Note: the PDK is modified. The flow below ran on IHP SG13G2 with a modified .lib file, in which the cells' delays, pin capacitances and power were randomly rescaled. The results are therefore not those of the original IHP SG13G2. The other PDK files (.lef, .gds, wire RC) are unchanged.

--- src/rtl/instr_fetch_unit_pkg.sv ---
// rtl/instr_fetch_unit_pkg.sv - shared constants and types for the fetch stage
package fetch_pkg;

  localparam int PC_W_DEF  = 16;
  localparam int INS_W_DEF = 32;

  // Opcode occupies ins[INS_W-OP_MSB_OFS : INS_W-OP_LSB_OFS]
  localparam int OP_MSB_OFS = 1;
  localparam int OP_LSB_OFS = 6;
  localparam int OP_W       = OP_LSB_OFS - OP_MSB_OFS + 1;

  localparam logic [INS_W_DEF-1:0] NOP_INS = '0;

  typedef enum logic [1:0] {
    RUN   = 2'd0,
    HOLD  = 2'd1,
    FLUSH = 2'd2
  } fetch_state_t;

endpackage

--- src/rtl/instr_fetch_unit_if.sv ---
// rtl/instr_fetch_unit_if.sv - fetch stage control, program-memory and decode-side signals
interface instr_fetch_unit_if #(
  parameter int PC_W  = 16,
  parameter int INS_W = 32
);
  logic             stall;
  logic             stall_pm;
  logic             jmp_en;
  logic [PC_W-1:0]  jmp_addr;
  logic [PC_W-1:0]  pm_addr;
  logic [INS_W-1:0] pm_rdata;
  logic [INS_W-1:0] ins_out;
  logic [5:0]       op_out;
  logic [PC_W-1:0]  pc_out;
  logic             ins_valid;
`ifdef FETCH_STALL_CNT_EN
  logic [15:0]      stall_cnt;
`endif

  modport master (
    input  stall, stall_pm, jmp_en, jmp_addr, pm_rdata,
`ifdef FETCH_STALL_CNT_EN
    output stall_cnt,
`endif
    output pm_addr, ins_out, op_out, pc_out, ins_valid
  );

  modport slave (
    output stall, stall_pm, jmp_en, jmp_addr, pm_rdata,
`ifdef FETCH_STALL_CNT_EN
    input  stall_cnt,
`endif
    input  pm_addr, ins_out, op_out, pc_out, ins_valid
  );
endinterface

--- src/rtl/instr_fetch_unit_pc_reg.sv ---
// rtl/instr_fetch_unit_pc_reg.sv - program counter with load, hold and wrapping increment
module pc_reg #(
  parameter int              PC_W     = 16,
  parameter logic [PC_W-1:0] RESET_PC = '0
) (
  input  logic            clk,
  input  logic            reset,
  input  logic            load,
  input  logic [PC_W-1:0] load_addr,
  input  logic            hold,
  output logic [PC_W-1:0] pc
);

  // Load beats hold beats increment; the add naturally wraps modulo 2^PC_W
  always_ff @(posedge clk or posedge reset) begin
    if (reset)
      pc <= RESET_PC;
    else if (load)
      pc <= load_addr;
    else if (!hold)
      pc <= pc + 1'b1;
  end

endmodule

--- src/rtl/instr_fetch_unit.sv ---
// rtl/instr_fetch_unit.sv - fetch stage: PC, instruction register, bubble/flush control (optional FETCH_STALL_CNT_EN)
module instr_fetch_unit
  import fetch_pkg::*;
#(
  parameter int              PC_W     = PC_W_DEF,
  parameter int              INS_W    = INS_W_DEF,
  parameter logic [PC_W-1:0] RESET_PC = '0
) (
  input logic         clk,
  input logic         reset,
  instr_fetch_unit_if.master bus
);

  localparam logic [1:0] ST_RUN   = RUN;
  localparam logic [1:0] ST_HOLD  = HOLD;
  localparam logic [1:0] ST_FLUSH = FLUSH;

  logic [PC_W-1:0]  pc_q;
  logic [INS_W-1:0] ins_q;
  logic [PC_W-1:0]  pc_out_q;
  logic             valid_q;
  logic [1:0]       state;

  pc_reg #(
    .PC_W     (PC_W),
    .RESET_PC (RESET_PC)
  ) u_pc_reg (
    .clk       (clk),
    .reset     (reset),
    .load      (bus.jmp_en),
    .load_addr (bus.jmp_addr),
    .hold      (bus.stall),
    .pc        (pc_q)
  );

  // IR update and state tracking: jump > bubble > hold > normal fetch
  always_ff @(posedge clk or posedge reset) begin
    if (reset) begin
      ins_q    <= INS_W'(NOP_INS);
      pc_out_q <= '0;
      valid_q  <= 1'b0;
      state    <= ST_FLUSH;
    end else if (bus.jmp_en) begin
      ins_q   <= INS_W'(NOP_INS);
      valid_q <= 1'b0;
      state   <= ST_FLUSH;
    end else if (bus.stall_pm) begin
      ins_q   <= INS_W'(NOP_INS);
      valid_q <= 1'b0;
      state   <= ST_HOLD;
    end else if (bus.stall) begin
      // A hold straight out of FLUSH must keep reporting the bubble as invalid
      valid_q <= (state == ST_FLUSH) ? 1'b0 : valid_q;
      state   <= ST_HOLD;
    end else begin
      ins_q    <= bus.pm_rdata;
      pc_out_q <= pc_q;
      valid_q  <= 1'b1;
      state    <= ST_RUN;
    end
  end

  assign bus.pm_addr   = pc_q;
  assign bus.ins_out   = ins_q;
  assign bus.op_out    = ins_q[INS_W-OP_MSB_OFS : INS_W-OP_LSB_OFS];
  assign bus.pc_out    = pc_out_q;
  assign bus.ins_valid = valid_q;

`ifdef FETCH_STALL_CNT_EN
  logic [15:0] stall_cnt_q;

  // Saturating count of edges on which the stall block held or bubbled fetch
  always_ff @(posedge clk or posedge reset) begin
    if (reset)
      stall_cnt_q <= '0;
    else if ((bus.stall || bus.stall_pm) && !bus.jmp_en && (stall_cnt_q != 16'hFFFF))
      stall_cnt_q <= stall_cnt_q + 16'd1;
  end

  assign bus.stall_cnt = stall_cnt_q;
`endif

endmodule

--- src/flat_wrapper.sv ---
// flat-port wrapper written by rule: the top's interface ports become plain ports
module instr_fetch_unit_flat import fetch_pkg::*;
#(
  parameter int              PC_W     = PC_W_DEF,
  parameter int              INS_W    = INS_W_DEF,
  parameter logic [PC_W-1:0] RESET_PC = '0
)
  (clk, reset, bus_stall, bus_stall_pm, bus_jmp_en, bus_jmp_addr, bus_pm_rdata, bus_pm_addr, bus_ins_out, bus_op_out, bus_pc_out, bus_ins_valid);
  instr_fetch_unit_if #(.PC_W(PC_W), .INS_W(INS_W)) bus_i ();
  input logic clk;
  input logic reset;
  input wire logic [$bits(bus_i.stall)-1:0] bus_stall;
  input wire logic [$bits(bus_i.stall_pm)-1:0] bus_stall_pm;
  input wire logic [$bits(bus_i.jmp_en)-1:0] bus_jmp_en;
  input wire logic [$bits(bus_i.jmp_addr)-1:0] bus_jmp_addr;
  input wire logic [$bits(bus_i.pm_rdata)-1:0] bus_pm_rdata;
  output wire logic [$bits(bus_i.pm_addr)-1:0] bus_pm_addr;
  output wire logic [$bits(bus_i.ins_out)-1:0] bus_ins_out;
  output wire logic [$bits(bus_i.op_out)-1:0] bus_op_out;
  output wire logic [$bits(bus_i.pc_out)-1:0] bus_pc_out;
  output wire logic [$bits(bus_i.ins_valid)-1:0] bus_ins_valid;
  assign bus_i.stall = bus_stall;
  assign bus_i.stall_pm = bus_stall_pm;
  assign bus_i.jmp_en = bus_jmp_en;
  assign bus_i.jmp_addr = bus_jmp_addr;
  assign bus_i.pm_rdata = bus_pm_rdata;
  assign bus_pm_addr = bus_i.pm_addr;
  assign bus_ins_out = bus_i.ins_out;
  assign bus_op_out = bus_i.op_out;
  assign bus_pc_out = bus_i.pc_out;
  assign bus_ins_valid = bus_i.ins_valid;
  instr_fetch_unit #(.PC_W(PC_W), .INS_W(INS_W), .RESET_PC(RESET_PC)) u_core (.clk(clk), .reset(reset), .bus(bus_i));
endmodule
--- config.mk ---
export PLATFORM = ihp-sg13g2
export DESIGN_NAME = instr_fetch_unit_flat
export DESIGN_NICKNAME = d
export VERILOG_FILES = /design/src/rtl/instr_fetch_unit_pkg.sv /design/src/rtl/instr_fetch_unit_if.sv /design/src/rtl/instr_fetch_unit_pc_reg.sv /design/src/rtl/instr_fetch_unit.sv /design/src/flat_wrapper.sv
export SDC_FILE = /design/constraint.sdc
export NUM_CORES = 1
export LEC_CHECK = 0
export BUFFER_PORTS_ARGS = -buffer_cell sg13g2_buf_1
export CAP_MARGIN = 15
export CORE_MARGIN = 20
export CORE_UTILIZATION = 50
export CTS_BUF_LIST = sg13g2_buf_4 sg13g2_buf_8
export CTS_CLUSTER_DIAMETER = 100
export CTS_CLUSTER_SIZE = 8
export DETAILED_ROUTE_END_ITERATION = 16
export LIB_FILES = /design/modified/sg13g2_stdcell_typ_1p20V_25C.lib
export PLACE_DENSITY = 0.83
export REMOVE_ABC_BUFFERS = 1
export SLEW_MARGIN = 0
export SYNTH_ARGS = -nofsm -noshare
export SYNTH_HDL_FRONTEND = slang
export SYNTH_SLANG_ARGS = --single-unit
--- constraint.sdc ---
create_clock -name clk -period 4.72 [get_ports clk]
set_input_delay 0.472 -clock clk [delete_from_list [all_inputs] [get_ports clk]]
set_output_delay 0.472 -clock clk [all_outputs]
set_load 0.02 [all_outputs]
--- ihp-sg13g2_excerpts/config.mk ---
# Excerpt of ihp-sg13g2/config.mk
# A value set with ?= is a default, which the design's own settings replace.
export DONT_USE_CELLS += \
sg13g2_lgcp_1 \
sg13g2_sighold \
sg13g2_slgcp_1 \
sg13g2_dfrbp_2
export CORE_MARGIN ?= 17.5
export PLACE_DENSITY ?= 0.65
export MIN_ROUTING_LAYER    ?= Metal2
export MAX_ROUTING_LAYER    ?= Metal5
--- ihp-sg13g2_excerpts/tech.lef ---
# Excerpt of ihp-sg13g2/lef/sg13g2_tech.lef
LAYER Metal2
  TYPE ROUTING ;
  DIRECTION VERTICAL ;
  PITCH 0.48 ;
  WIDTH 0.20 ;
END Metal2
LAYER Metal3
  TYPE ROUTING ;
  DIRECTION HORIZONTAL ;
  PITCH 0.42 ;
  WIDTH 0.20 ;
END Metal3
LAYER Metal4
  TYPE ROUTING ;
  DIRECTION VERTICAL ;
  PITCH 0.48 ;
  WIDTH 0.20 ;
END Metal4
LAYER Metal5
  TYPE ROUTING ;
  DIRECTION HORIZONTAL ;
  PITCH 0.42 ;
  WIDTH 0.20 ;
END Metal5
# Excerpt of ihp-sg13g2/lef/sg13g2_stdcell.lef
SITE CoreSite
  CLASS CORE ;
  SIZE 0.48 BY 3.78 ;
END CoreSite
--- ihp-sg13g2_excerpts/setRC.tcl ---
# Excerpt of ihp-sg13g2/setRC.tcl
# kohm/um and pF/um, for estimates until the routed wires are extracted.
set_layer_rc -layer Metal2 -resistance 2.53519E-03 -capacitance 1.69121E-04
set_layer_rc -layer Metal3 -resistance 1.54329E-03 -capacitance 1.82832E-04
set_layer_rc -layer Metal4 -resistance 6.31424E-04 -capacitance 1.66454E-04
set_layer_rc -layer Metal5 -resistance 6.84051E-04 -capacitance 8.57431E-05
set_wire_rc -signal -resistance 2.07259E-03 -capacitance 1.73072E-04
set_wire_rc -clock -resistance 2.48603E-03 -capacitance 1.44812E-04
--- ihp-sg13g2_excerpts/modified/cells.lib ---
/* modified .lib (not the original values) */
/* An excerpt, not the whole library; the values are the modified ones that the flow read. It holds,
   for a selection of cell families, the type with the most total area after synthesis of the first
   run. Some cells of the worst setup path after layout of the first run are included. Some of that
   path's arcs have their delay table, with only the index points near the path's slews and loads.
   Where several tables fit an arc's edges, the slowest sets its delay; tables that set no delay on
   this path are left out. The other tables are samples, cut to their first index points. Everything
   else is left out. */
/* /design/modified/sg13g2_stdcell_typ_1p20V_25C.lib (modified) */
library (sg13g2_stdcell_typ_1p20V_25C) {
  delay_model : table_lookup;
  capacitive_load_unit (1,pf);
  leakage_power_unit : "1pW";
  time_unit : "1ns";
  voltage_unit : "1V";
  nom_voltage : 1.2;
  power_lut_template (POWER_7x7ds1) {
    variable_1 : input_transition_time;
    variable_2 : total_output_net_capacitance;
  }
  lu_table_template (TIMING_DELAY_7x7ds1) {
    variable_1 : input_net_transition;
    variable_2 : total_output_net_capacitance;
  }
  power_lut_template (passive_POWER_7x1ds1) {
    variable_1 : input_transition_time;
  }
  cell (sg13g2_a22oi_1) {
    area : 10.8486;
    cell_leakage_power : 148.586;
    pin (Y) {
      direction : "output";
      function : "!((A1*A2)+(B1*B2))";
      max_capacitance : 0.3;
      timing () {
        related_pin : "A2";
        timing_sense : negative_unate;
        timing_type : combinational;
        when : "(A1 * B1)";
        cell_fall (TIMING_DELAY_7x7ds1) {
          index_1 ("0.0966, 0.174, 0.3294, 0.6408");
          index_2 ("0.001, 0.0234, 0.039");
          values ( \
            "0.112357, 0.258378, 0.350765", \
            "0.141726, 0.305082, 0.400848", \
            "0.183694, 0.382316, 0.489021", \
            "0.242286, 0.504347, 0.63382" \
          );
        }
      }
      internal_power () {
        related_pin : "B2";
        rise_power (POWER_7x7ds1) {
          index_1 ("0.0186, 0.0966, 0.174");
          index_2 ("0.001, 0.0234, 0.039");
          values ( \
            "0.0034367, 0.00376122, 0.00374556", \
            "0.00308501, 0.00346092, 0.00354116", \
            "0.00315461, 0.00343514, 0.00342381" \
          );
        }
      }
    }
    pin (A1) {
      direction : "input";
      capacitance : 0.00437609;
    }
    pin (A2) {
      direction : "input";
      capacitance : 0.00436492;
    }
    pin (B1) {
      direction : "input";
      capacitance : 0.0042834;
    }
    pin (B2) {
      direction : "input";
      capacitance : 0.0042517;
    }
  }
  cell (sg13g2_and4_1) {
    area : 14.5152;
    cell_leakage_power : 238.497;
    pin (X) {
      direction : "output";
      function : "(A*B*C*D)";
      max_capacitance : 0.3;
      timing () {
        related_pin : "A";
        timing_sense : positive_unate;
        timing_type : combinational;
        cell_rise (TIMING_DELAY_7x7ds1) {
          index_1 ("0.0186, 0.0966");
          index_2 ("0.001, 0.0234, 0.039");
          values ( \
            "0.0876129, 0.15142, 0.186508", \
            "0.110772, 0.175108, 0.210133" \
          );
        }
      }
    }
    pin (A) {
      direction : "input";
      capacitance : 0.00286742;
    }
    pin (B) {
      direction : "input";
      capacitance : 0.00301991;
    }
    pin (C) {
      direction : "input";
      capacitance : 0.00301434;
    }
    pin (D) {
      direction : "input";
      capacitance : 0.00302397;
    }
  }
  cell (sg13g2_buf_1) {
    area : 7.2576;
    cell_leakage_power : 150.031;
    pin (X) {
      direction : "output";
      function : "A";
      max_capacitance : 0.3;
      timing () {
        related_pin : "A";
        timing_sense : positive_unate;
        timing_type : combinational;
        cell_rise (TIMING_DELAY_7x7ds1) {
          index_1 ("0.0966, 0.174, 0.3294, 0.6408");
          index_2 ("0.001, 0.0234, 0.039, 0.0648, 0.108");
          values ( \
            "0.0879528, 0.158182, 0.204448, 0.280571, 0.408125", \
            "0.110015, 0.181026, 0.227204, 0.303456, 0.430839", \
            "0.140882, 0.214866, 0.260957, 0.336865, 0.464099", \
            "0.182379, 0.263948, 0.309644, 0.385455, 0.512216" \
          );
        }
        cell_fall (TIMING_DELAY_7x7ds1) {
          index_1 ("0.0186, 0.0966, 0.174");
          index_2 ("0.0234, 0.039");
          values ( \
            "0.114364, 0.15134", \
            "0.150664, 0.18771", \
            "0.173272, 0.210433" \
          );
        }
      }
    }
    pin (A) {
      direction : "input";
      capacitance : 0.00248973;
    }
  }
  cell (sg13g2_dfrbpq_1) {
    area : 48.9888;
    cell_leakage_power : 505.411;
    pin (Q) {
      direction : "output";
      function : "IQ";
      max_capacitance : 0.3;
      timing () {
        related_pin : "CLK";
        timing_sense : non_unate;
        timing_type : rising_edge;
        cell_rise (TIMING_DELAY_7x7ds1) {
          index_1 ("0.0186, 0.0966, 0.174");
          index_2 ("0.001, 0.0234, 0.039");
          values ( \
            "0.154749, 0.21934, 0.262223", \
            "0.191944, 0.257105, 0.300103", \
            "0.217356, 0.282398, 0.325384" \
          );
        }
      }
    }
    pin (CLK) {
      direction : "input";
      capacitance : 0.00362828;
      internal_power () {
        rise_power (passive_POWER_7x1ds1) {
          index_1 ("0.0186, 0.0966, 0.174");
          values ( \
            "0.020547, 0.0198285, 0.0198776" \
          );
        }
      }
    }
    pin (D) {
      direction : "input";
      capacitance : 0.0018597;
    }
    pin (RESET_B) {
      direction : "input";
      capacitance : 0.00666352;
    }
    ff (IQ,IQN) {
      clear : "RESET_B'";
      clocked_on : "CLK";
      next_state : "D";
    }
  }
  cell (sg13g2_inv_1) {
    area : 5.4432;
    cell_leakage_power : 95.1348;
    pin (Y) {
      direction : "output";
      function : "!(A)";
      max_capacitance : 0.3;
      timing () {
        related_pin : "A";
        timing_sense : negative_unate;
        timing_type : combinational;
        cell_rise (TIMING_DELAY_7x7ds1) {
          index_1 ("0.0186, 0.0966, 0.174, 0.3294");
          index_2 ("0.001, 0.0234, 0.039");
          values ( \
            "0.0201534, 0.083199, 0.125574", \
            "0.0390367, 0.124831, 0.168895", \
            "0.0484701, 0.157809, 0.207012", \
            "0.060221, 0.208825, 0.270886" \
          );
        }
      }
    }
    pin (A) {
      direction : "input";
      capacitance : 0.00321154;
    }
  }
  cell (sg13g2_mux2_1) {
    area : 18.144;
    cell_leakage_power : 219.242;
    pin (X) {
      direction : "output";
      function : "(!S*A0)+(S*A1)";
      max_capacitance : 0.3;
      timing () {
        related_pin : "A0";
        timing_sense : positive_unate;
        timing_type : combinational;
        cell_rise (TIMING_DELAY_7x7ds1) {
          index_1 ("0.0186, 0.0966, 0.174");
          index_2 ("0.001, 0.0234");
          values ( \
            "0.0909821, 0.172309", \
            "0.13188, 0.213591", \
            "0.159711, 0.24245" \
          );
        }
      }
      internal_power () {
        related_pin : "S";
        rise_power (POWER_7x7ds1) {
          index_1 ("0.0186, 0.0966");
          index_2 ("0.001, 0.0234, 0.039");
          values ( \
            "0.0122536, 0.0127674, 0.0128046", \
            "0.0121303, 0.0126181, 0.0126969" \
          );
        }
      }
    }
    pin (A0) {
      direction : "input";
      capacitance : 0.00311422;
    }
    pin (A1) {
      direction : "input";
      capacitance : 0.00323076;
    }
    pin (S) {
      direction : "input";
      capacitance : 0.00565635;
    }
  }
  cell (sg13g2_nand2_1) {
    area : 7.2576;
    cell_leakage_power : 77.9958;
    pin (Y) {
      direction : "output";
      function : "!(A*B)";
      max_capacitance : 0.3;
      timing () {
        related_pin : "A";
        timing_sense : negative_unate;
        timing_type : combinational;
        cell_rise (TIMING_DELAY_7x7ds1) {
          index_1 ("0.0186, 0.0966");
          index_2 ("0.001, 0.0234, 0.039");
          values ( \
            "0.0327139, 0.125079, 0.187338", \
            "0.0629361, 0.186499, 0.250979" \
          );
        }
      }
    }
    pin (A) {
      direction : "input";
      capacitance : 0.00427118;
    }
    pin (B) {
      direction : "input";
      capacitance : 0.00440762;
    }
  }
  cell (sg13g2_nor2_1) {
    area : 7.2576;
    pin (Y) {
      direction : "output";
      function : "!(A+B)";
      max_capacitance : 0.3;
      timing () {
        related_pin : "B";
        timing_sense : negative_unate;
        timing_type : combinational;
        cell_rise (TIMING_DELAY_7x7ds1) {
          index_1 ("0.0186, 0.0966");
          index_2 ("0.0234, 0.039, 0.0648");
          values ( \
            "0.186351, 0.286354, 0.450863", \
            "0.225539, 0.325653, 0.490795" \
          );
        }
      }
    }
    pin (A) {
      direction : "input";
      capacitance : 0.00407451;
    }
    pin (B) {
      direction : "input";
      capacitance : 0.00391154;
    }
  }
  cell (sg13g2_nor2b_1) {
    area : 9.072;
    cell_leakage_power : 174.546;
    pin (Y) {
      direction : "output";
      function : "!(A+!B_N)";
      max_capacitance : 0.3;
    }
    pin (A) {
      direction : "input";
      capacitance : 0.00391746;
    }
    pin (B_N) {
      direction : "input";
      capacitance : 0.00303635;
    }
  }
  cell (sg13g2_o21ai_1) {
    area : 9.072;
    cell_leakage_power : 162.099;
    pin (Y) {
      direction : "output";
      function : "!((A1+A2)*B1)";
      max_capacitance : 0.3;
      timing () {
        related_pin : "A1";
        timing_sense : negative_unate;
        timing_type : combinational;
        cell_rise (TIMING_DELAY_7x7ds1) {
          index_1 ("0.0186, 0.0966, 0.174");
          index_2 ("0.001, 0.0234");
          values ( \
            "0.0888992, 0.297424", \
            "0.126813, 0.340523", \
            "0.151466, 0.377407" \
          );
        }
      }
    }
    pin (A1) {
      direction : "input";
      capacitance : 0.00445045;
    }
    pin (A2) {
      direction : "input";
      capacitance : 0.00440959;
    }
    pin (B1) {
      direction : "input";
      capacitance : 0.00423671;
    }
  }
  cell (sg13g2_or2_1) {
    area : 9.072;
    pin (X) {
      direction : "output";
      function : "(A+B)";
      max_capacitance : 0.3;
      timing () {
        related_pin : "A";
        timing_sense : positive_unate;
        timing_type : combinational;
        cell_fall (TIMING_DELAY_7x7ds1) {
          index_1 ("0.0966, 0.174");
          index_2 ("0.001, 0.0234");
          values ( \
            "0.177028, 0.271959", \
            "0.206763, 0.304135" \
          );
        }
      }
    }
    pin (A) {
      direction : "input";
      capacitance : 0.00261688;
    }
    pin (B) {
      direction : "input";
      capacitance : 0.00243495;
    }
  }
  cell (sg13g2_or4_1) {
    area : 14.5152;
    cell_leakage_power : 198.574;
    pin (X) {
      direction : "output";
      function : "(A+B+C+D)";
      max_capacitance : 0.3;
    }
    pin (A) {
      direction : "input";
      capacitance : 0.00274312;
    }
    pin (B) {
      direction : "input";
      capacitance : 0.00264698;
    }
    pin (C) {
      direction : "input";
      capacitance : 0.00261225;
    }
    pin (D) {
      direction : "input";
      capacitance : 0.00252523;
    }
  }
  cell (sg13g2_xnor2_1) {
    area : 14.5152;
    cell_leakage_power : 270.726;
    pin (Y) {
      direction : "output";
      function : "!(A^B)";
      max_capacitance : 0.3;
      timing () {
        related_pin : "A";
        timing_sense : non_unate;
        timing_type : combinational;
        cell_rise (TIMING_DELAY_7x7ds1) {
          index_1 ("0.0186, 0.0966");
          index_2 ("0.001, 0.0234, 0.039");
          values ( \
            "0.0620116, 0.212513, 0.315036", \
            "0.0934091, 0.249185, 0.352122" \
          );
        }
      }
    }
    pin (A) {
      direction : "input";
      capacitance : 0.00640884;
    }
    pin (B) {
      direction : "input";
      capacitance : 0.00580067;
    }
  }
}
The following results are with the modified .lib, not the original.
The excerpt's cells in the synthesized netlist of the first run
{"lib_cell": "dfrbpq_1", "count": 67, "total_area_um2": 3282.2}
{"lib_cell": "a22oi_1", "count": 33, "total_area_um2": 358.0}
{"lib_cell": "mux2_1", "count": 15, "total_area_um2": 272.2}
{"lib_cell": "inv_1", "count": 41, "total_area_um2": 223.2}
{"lib_cell": "o21ai_1", "count": 17, "total_area_um2": 154.2}
{"lib_cell": "xnor2_1", "count": 10, "total_area_um2": 145.2}
{"lib_cell": "buf_1", "count": 18, "total_area_um2": 130.6}
{"lib_cell": "nand2_1", "count": 15, "total_area_um2": 108.9}
{"lib_cell": "nor2b_1", "count": 5, "total_area_um2": 45.4}
{"lib_cell": "or4_1", "count": 3, "total_area_um2": 43.5}
{"lib_cell": "nor2_1", "count": 5, "total_area_um2": 36.3}
{"lib_cell": "and4_1", "count": 1, "total_area_um2": 14.5}
{"lib_cell": "or2_1", "count": 1, "total_area_um2": 9.1}
{"lib_cell": "types not in the excerpt (13)", "count": 31, "total_area_um2": 332.0}
{"lib_cell": "all cells", "count": 262, "total_area_um2": 5155.3}

Cell delays on the worst setup path of the routed design of the first run
With extracted wires. A load is pins plus wire; the timer also models wire resistance, so a delay can differ from the table's value at that load.
{"block": "layout_path_start", "kind": "input-to-reg", "input_arrival_ns": 0.4720}
{"lib_cell": "buf_1", "pins": "A to X", "edges": "fall to fall", "wire_delay_in_ns": 0.0000, "in_slew_ns": 0.0001, "load_cap_pF": 0.0323, "arc_delay_ns": 0.1264}
{"lib_cell": "or2_1", "pins": "A to X", "edges": "fall to fall", "wire_delay_in_ns": 0.0006, "in_slew_ns": 0.1116, "load_cap_pF": 0.0131, "arc_delay_ns": 0.2343}
{"lib_cell": "nor2_1", "pins": "B to Y", "edges": "fall to rise", "wire_delay_in_ns": 0.0001, "in_slew_ns": 0.0830, "load_cap_pF": 0.0352, "arc_delay_ns": 0.2940}
{"lib_cell": "buf_1", "pins": "A to X", "edges": "rise to rise", "wire_delay_in_ns": 0.0004, "in_slew_ns": 0.3326, "load_cap_pF": 0.0348, "arc_delay_ns": 0.2489}
{"lib_cell": "buf_1", "pins": "A to X", "edges": "rise to rise", "wire_delay_in_ns": 0.0004, "in_slew_ns": 0.1576, "load_cap_pF": 0.0427, "arc_delay_ns": 0.2330}
{"lib_cell": "buf_1", "pins": "A to X", "edges": "rise to rise", "wire_delay_in_ns": 0.0005, "in_slew_ns": 0.1900, "load_cap_pF": 0.0423, "arc_delay_ns": 0.2403}
{"lib_cell": "a22oi_1", "pins": "A2 to Y", "edges": "rise to fall", "wire_delay_in_ns": 0.0001, "in_slew_ns": 0.1885, "load_cap_pF": 0.0058, "arc_delay_ns": 0.1812}
{"lib_cell": "inv_1", "pins": "A to Y", "edges": "fall to rise", "wire_delay_in_ns": 0.0001, "in_slew_ns": 0.1149, "load_cap_pF": 0.0055, "arc_delay_ns": 0.0596}
{"block": "layout_capture", "t_arrival_ns": 2.0921, "required_time_ns": 4.9635, "path_slack_ns": 2.8714}

The following results are with the modified .lib, not the original.
==> results of run 1 <==
==> cell families (layout without fill, tap and decap cells) <==
logic type / after synthesis / after routing
muxes: 16 / 16
AOI/OAI and AO/OA: 53 / 53
and+or+nand+nor: 54 / 54
buffers and inverters: 61 / 224
xor gates and xnor gates: 11 / 11
DFF: 67 / 67
==> worst paths after layout <==
check,from,to,slack (ns),cells past startpoint
min,bus_jmp_addr[5],u_core.u_pc_reg.pc[5],0.32,3
max in group asynchronous,reset,u_core.bus.pc_out[4],3.06,7
min reg2reg,u_core.bus.pc_out[1],u_core.bus.pc_out[1],0.34,1
max reg2reg,u_core.u_pc_reg.pc[4],u_core.u_pc_reg.pc[14],2.89,5
min in group asynchronous,reset,u_core.bus.ins_out[17],0.39,2
max,bus_jmp_en,u_core.bus.ins_out[2],2.87,8
==> cells in the mapped netlist <==
cell	n
xor2_1	1
nor2b_1	5
dfrbpq_1	67
a21oi_1	3
nand4_1	3
buf_4	1
or2_1	1
nor3_1	3
inv_1	41
buf_1	18
nor4_1	4
or4_1	3
and4_1	1
nor2_1	5
a22oi_1	33
nand3_1	9
nand2_1	15
xnor2_1	10
or3_2	1
or3_1	2
nand3b_1	1
o21ai_1	17
nand2b_1	1
mux2_1	15
mux2_2	1
buf_2	1
==> final cells by class <==
type	count	area share
flip-flops and latches	67	0.490
multi-input cells	134	0.224
repair buffers	153	0.166
clock buffers	30	0.0867
inverters	41	0.0333
==> cell usage in the layout (no fill, tap or decap), drive strengths merged, types with 4 or more instances in the layout <==
master / n
buf: 183
dfrbpq: 67
inv: 41
a22oi: 33
o21ai: 17
mux2: 16
nand2: 15
xnor2: 10
nand3: 9
nor2: 5
nor2b: 5
nor4: 4
==> worst max-delay path, cell delays in order <==
cell and delay, ns:
buf_1 0.13, or2_1 0.23, nor2_1 0.29, buf_1 0.25, buf_1 0.23, buf_1 0.24
a22oi_1 0.18, inv_1 0.06
==> stage by stage <==
stage	total power (W)	area, sq um	instances
floorplan	0.00169	5000	242
finish	0.00245	6690	425
global placement	0.00176	6110	395
detailed placement	0.00176	6110	395
global route	0.00251	6690	425
CTS	0.00247	6690	425
==> power by group <==
group / internal, W / switching [W] / total [W]
registers: 0.00155 / 0.0000282 / 0.00157
logic: 0.0000757 / 0.0000918 / 0.000168
clock network: 0.000529 / 0.000184 / 0.000712
total: 0.00215 / 0.000304 / 0.00245
==> layer usage <==
layer   vias to the layer above  wire (um)  global-route usage
Metal5                        -          7                   0
Metal4                        3        190                   0
Metal3                       39       5280               0.128
Metal2                     1045       5740               0.190
Metal1                     1260          -                   -
==> qor.csv, run 1 <==
metric,value,unit
outcome,finished with violations,
failing checks,max-fanout violations,
Detailed Route Iter0 Violations,157,
Initial Util,0.518,
global route overflow,0,
Mapped Cells,262,
setup ws final,2.87,ns
Simple-Gate Fraction of Synth Area,0.0978,
VDD IR max,2.89,mV
Sequential Area,3280,sq um
footprint of the multi-input gates,1500,sq um
top-area cell type share of the netlist area,0.637,
Post-route DRC,0,
post-synthesis register bit count,67,
fraction of the mapped netlist area in compound gates,0.105,
Area contributors post-synth,"dfrbpq_1 (64%), a22oi_1 (6.9%), mux2_1 (5.3%)",
tap cell count,0,
Worst-Margin Slew,0.407,ns
Final nets,467,
P_leak,222,nW
hold crit path type,primary input to flip-flop,
final setup fails,0,
layout cell share with drive strength beyond 1,0.0753,
Final period util,0.392,
CTS tree,built,
Pwr Density,367,nW/um^2
area of the die,20000,sq um
post-cts resize count,0,
WP data arrival,2.09,ns
Ys Warns,1,
largest family of logic cells by synthesized area,compound AO/OA/AOI/OAI gates,
hold slack,0.322,ns
hold-fix buffer count after cts,0,
Yosys cell types,26,
crit path capture type,flip-flop,
die height,142,um
Port Buffer Count,123,
CTS root buf,buf_4,
drt wl/cell,26.4,um
"Area growth, synth to finish",29.8,%
Final Hold Vio Count,0,
initial antenna violation count,0,
sequential share of the synthesized area,0.637,
gr usage total,0.0777,
type of the worst setup path,primary input to flip-flop,
core box area,9950,sq um
Std-Cell Rows,26,
Via Count,2347,
"worst slack, placed",2.49,ns
Worst-Skew Late Latency,0.36,ns
Yosys top cell by area,dfrbpq_1,
fin util,0.672,
die width,142,um
Max Freq,541,MHz
"Slew Viols, Final",0,
global-route wire length before repair,17.0,mm
number of clock sinks,67,
average vias per placed instance,5.52,
max-fanout violation count,1,
Max Cap Viol,0,
overall routed net length,11.2,mm
max reg flops,32,
headroom to the max-slew limit,0.838,
TritonCTS Buffers,17,
top-level I/O count,124,
First-pass DRT Iterations,4,
post-synthesis mux area share,0.0567,
CP startpoint kind,primary input,
Filler cells,455,
CTS H-tree depth,4,
Max clock buf depth,2,
WP data required,4.96,ns
post-synthesis xor/xnor area fraction,0.0310,
unrepaired setup endpoints after global routing,false,
"CTS clk-pin slew, worst paths",0.04,ns
final critical-path required period,1.85,ns
CP max FO,8,
Layout Skew,0.00209,ns
post-CTS setup buffers,0,
antenna-violating nets left,0,
Syn Area/Cell,19.7,sq um
Post-Syn Area,5160,sq um
setup_tns,0,ns
largest net degree at the start of global routing,17,
number of global-route vias before repair,2447,
ANT cells,0,
gpl congestion,0.523,
dpl hpwl,9.07,mm
Power figures use the tool's default switching activity.
==> run 2: changes to the inputs <==
- ABC_AREA: not set -> 1
- CORE_UTILIZATION: 50 -> 45
- PLACE_DENSITY: 0.83 -> 0.78
- clock period: 4.72 -> 1.6 ns (I/O delays scaled with it)
The following results are with the modified .lib, not the original.
==> qor.csv, run 2 <==
metric,value,unit,change
outcome,finished with violations,,unchanged
failing checks,max-fanout violations,,unchanged
Initial Util,0.474,,was 0.518
final setup fails,0,,unchanged
number of global-route vias before repair,2532,,was 2447
Post-Syn Area,5170,sq um,was 5160 sq um
Sequential Area,3280,sq um,unchanged
top-level I/O count,124,,unchanged
Final Hold Vio Count,0,,unchanged
post-route cell area,6790,sq um,was 6690 sq um
WL Metal4,230,um,was 190 um
Max Cap Viol,0,,unchanged
Detailed Route Iter0 Violations,125,,was 157
P_leak,262,nW,was 222 nW
Port Buffer Count,123,,unchanged
"Area growth, synth to finish",31.3,%,was 29.8%
"most common cell after layout, fill and taps aside",buf_1,,unchanged
Placed Area,6160,sq um,was 6110 sq um
Layout Skew,0.00828,ns,was 0.00209 ns
final critical-path required period,1.40,ns,
setup ws final,0.196,ns,was 2.87 ns
Synth top cells by count,"dfrbpq_1 (67), inv_1 (57), a22oi_1 (36)",,"was dfrbpq_1 (67), inv_1 (41), a22oi_1 (33)"
"CTS clk-pin slew, worst paths",0.04,ns,about the same
Std-Cell Rows,27,,was 26
Metal2 WL,6.35,mm,was 5.74 mm
hold crit path type,primary input to flip-flop,,unchanged
Filler cells,568,,was 455
Ys Warns,1,,unchanged
Post-route DRC,0,,unchanged
gr usage total,0.0748,,was 0.0777
type of the worst setup path,flip-flop to flip-flop,,was primary input to flip-flop
number of clock sinks,67,,unchanged
overall routed net length,11.6,mm,was 11.2 mm
layout cell share with drive strength beyond 1,0.119,,was 0.0753
"count leader, synth",dfrbpq_1,,unchanged
CTS tree,built,,unchanged
most frequent cells in the layout,"buf_1 (146), dfrbpq_1 (67), inv_1 (57)",,"was buf_1 (153), dfrbpq_1 (67), inv_1 (41)"
Worst-Margin Slew,0.331,ns,was 0.407 ns
WP data required,1.86,ns,was 4.96 ns
Max clock buf depth,2,,unchanged
fin util,0.622,,was 0.672
CP max FO,5,,was 8
post-synthesis xor/xnor area fraction,0.00281,,was 0.0310
VDD IR max,9.20,mV,was 2.89 mV
Final nets,480,,was 467
Final period util,0.878,,
tap cell count,0,,unchanged
footprint of the multi-input gates,1420,sq um,was 1500 sq um
drt wl/cell,26.6,um,was 26.4 um
global-route wire length before repair,17.6,mm,was 17.0 mm
fraction of the mapped netlist area in compound gates,0.118,,was 0.105
Worst-Skew Late Latency,0.37,ns,was 0.36 ns
WP data arrival,1.66,ns,was 2.09 ns
CTS H-tree depth,4,,unchanged
Max Freq,712,MHz,
dpl hpwl,9.28,mm,was 9.07 mm
"worst slack, placed",0.218,ns,was 2.49 ns
unrepaired setup endpoints after global routing,false,,unchanged
largest net degree at the start of global routing,17,,unchanged
die height,147,um,was 142 um
final total power,0.00726,W,was 0.00245 W
DR WL Metal3,5.07,mm,was 5.28 mm
TritonCTS Buffers,17,,unchanged
crit path capture type,flip-flop,,unchanged
max-fanout violation count,1,,unchanged
post-synthesis mux area share,0.0495,,was 0.0567
Area contributors post-synth,"dfrbpq_1 (63%), a22oi_1 (7.6%), inv_1 (6.0%)",,"was dfrbpq_1 (64%), a22oi_1 (6.9%), mux2_1 (5.3%)"
Syn Area/Cell,19.3,sq um,was 19.7 sq um
reg2reg path depth,11,,was 5
CP startpoint kind,flip-flop,,was primary input
Via Count,2426,,was 2347
ys flop type,dfrbpq_1,,unchanged
ANT cells,0,,unchanged
Yosys top cell by area,dfrbpq_1,,unchanged
gpl congestion,0.557,,was 0.523
largest family of logic cells by synthesized area,compound AO/OA/AOI/OAI gates,,unchanged
hold-fix buffer count after cts,0,,unchanged
headroom to the max-slew limit,0.868,,was 0.838
post-cts resize count,0,,unchanged
initial antenna violation count,0,,unchanged
average vias per placed instance,5.54,,was 5.52
Worst Hold Depth,3,,unchanged
Pwr Density,1070,nW/um^2,was 367 nW/um^2
Yosys cell types,21,,was 26
CTS root buf,buf_4,,unchanged
sequential share of the synthesized area,0.635,,was 0.637
First-pass DRT Iterations,4,,unchanged
Mapped Cells,268,,was 262
top-area cell type share of the netlist area,0.635,,was 0.637
antenna-violating nets left,0,,unchanged
"Slew Viols, Final",0,,unchanged
hold slack,0.0206,ns,was 0.322 ns
Simple-Gate Fraction of Synth Area,0.103,,was 0.0978
global route overflow,0,,unchanged
die width,147,um,was 142 um
area of the die,21700,sq um,was 20000 sq um
post-CTS setup buffers,0,,unchanged
core box area,10900,sq um,was 9950 sq um
post-synthesis register bit count,67,,unchanged
max reg flops,32,,unchanged
-- run 2: cell types whose count changed after synthesis, moves of 8 or more --
cell and change:
xnor2_1 -9, nor2_1 +15, and3_2 +8, nor3_1 +9
inv_1 +16, nand2_1 -14, buf_1 -9, a221oi_1 +9
o21ai_1 -12, nand3_1 -9
-- run 2: cell type report --
cell class | instances | area share
multi-input cells | 126 | 0.209
repair buffers | 158 | 0.177
inverters | 57 | 0.0457
flip-flops and latches | 67 | 0.483
clock buffers | 30 | 0.0855
-- run 2: worst paths after layout --
kind / start / endpoint / slack, ns
min reg2reg: u_core.bus.pc_out[3] / u_core.bus.pc_out[3] / 0.34
min in group asynchronous: reset / u_core.bus.ins_out[8] / 0.15
max reg2reg: u_core.u_pc_reg.pc[2] / u_core.u_pc_reg.pc[15] / 0.20
max: u_core.u_pc_reg.pc[2] / u_core.u_pc_reg.pc[15] / 0.20
min: bus_pm_rdata[11] / u_core.bus.ins_out[11] / 0.02
max in group asynchronous: reset / u_core.bus.pc_out[4] / 0.99
-- run 2: worst max-delay path, cell delays in order, from the launching register on --
cell and delay, ns:
dfrbpq_1 0.23, and3_2 0.15, and3_1 0.10, and3_2 0.12
and3_2 0.12, and3_2 0.11, and3_2 0.12, and3_2 0.12
nor2_2 0.04, nor3_2 0.10, nor2b_1 0.06, inv_1 0.03
-- run 2: where the power goes --
part | switching, W | total (W) | internal, W
logic | 0.000272 | 0.000499 | 0.000228
clock network | 0.000570 | 0.00213 | 0.00156
registers | 0.0000819 | 0.00463 | 0.00455
total | 0.000923 | 0.00726 | 0.00634
-- run 2: metal layers --
layer   GRT usage  up-vias  share of wire
Metal5          0        -        0.00017
Metal3      0.114       47           0.43
Metal4          0        2          0.020
Metal2      0.196     1088           0.54
Metal1          -     1289              -
-- run 2: through the flow --
stage / std cells / TNS, ns
6_report: 438 / 0
3_3_place_gp: 405 / 0
4_1_cts: 435 / 0
3_5_place_dp: 405 / 0
5_1_grt: 438 / 0
2_1_floorplan: 250 / -17.34
-- run 2: kinds of logic (layout without fill, tap and decap cells) --
logic type / after synthesis / in the layout
muxes: 14 / 14
DFF: 67 / 67
buffers and inverters: 75 / 245
xor gates and xnor gates: 1 / 1
AOI/OAI and AO/OA: 55 / 55
and+or+nand+nor: 56 / 56
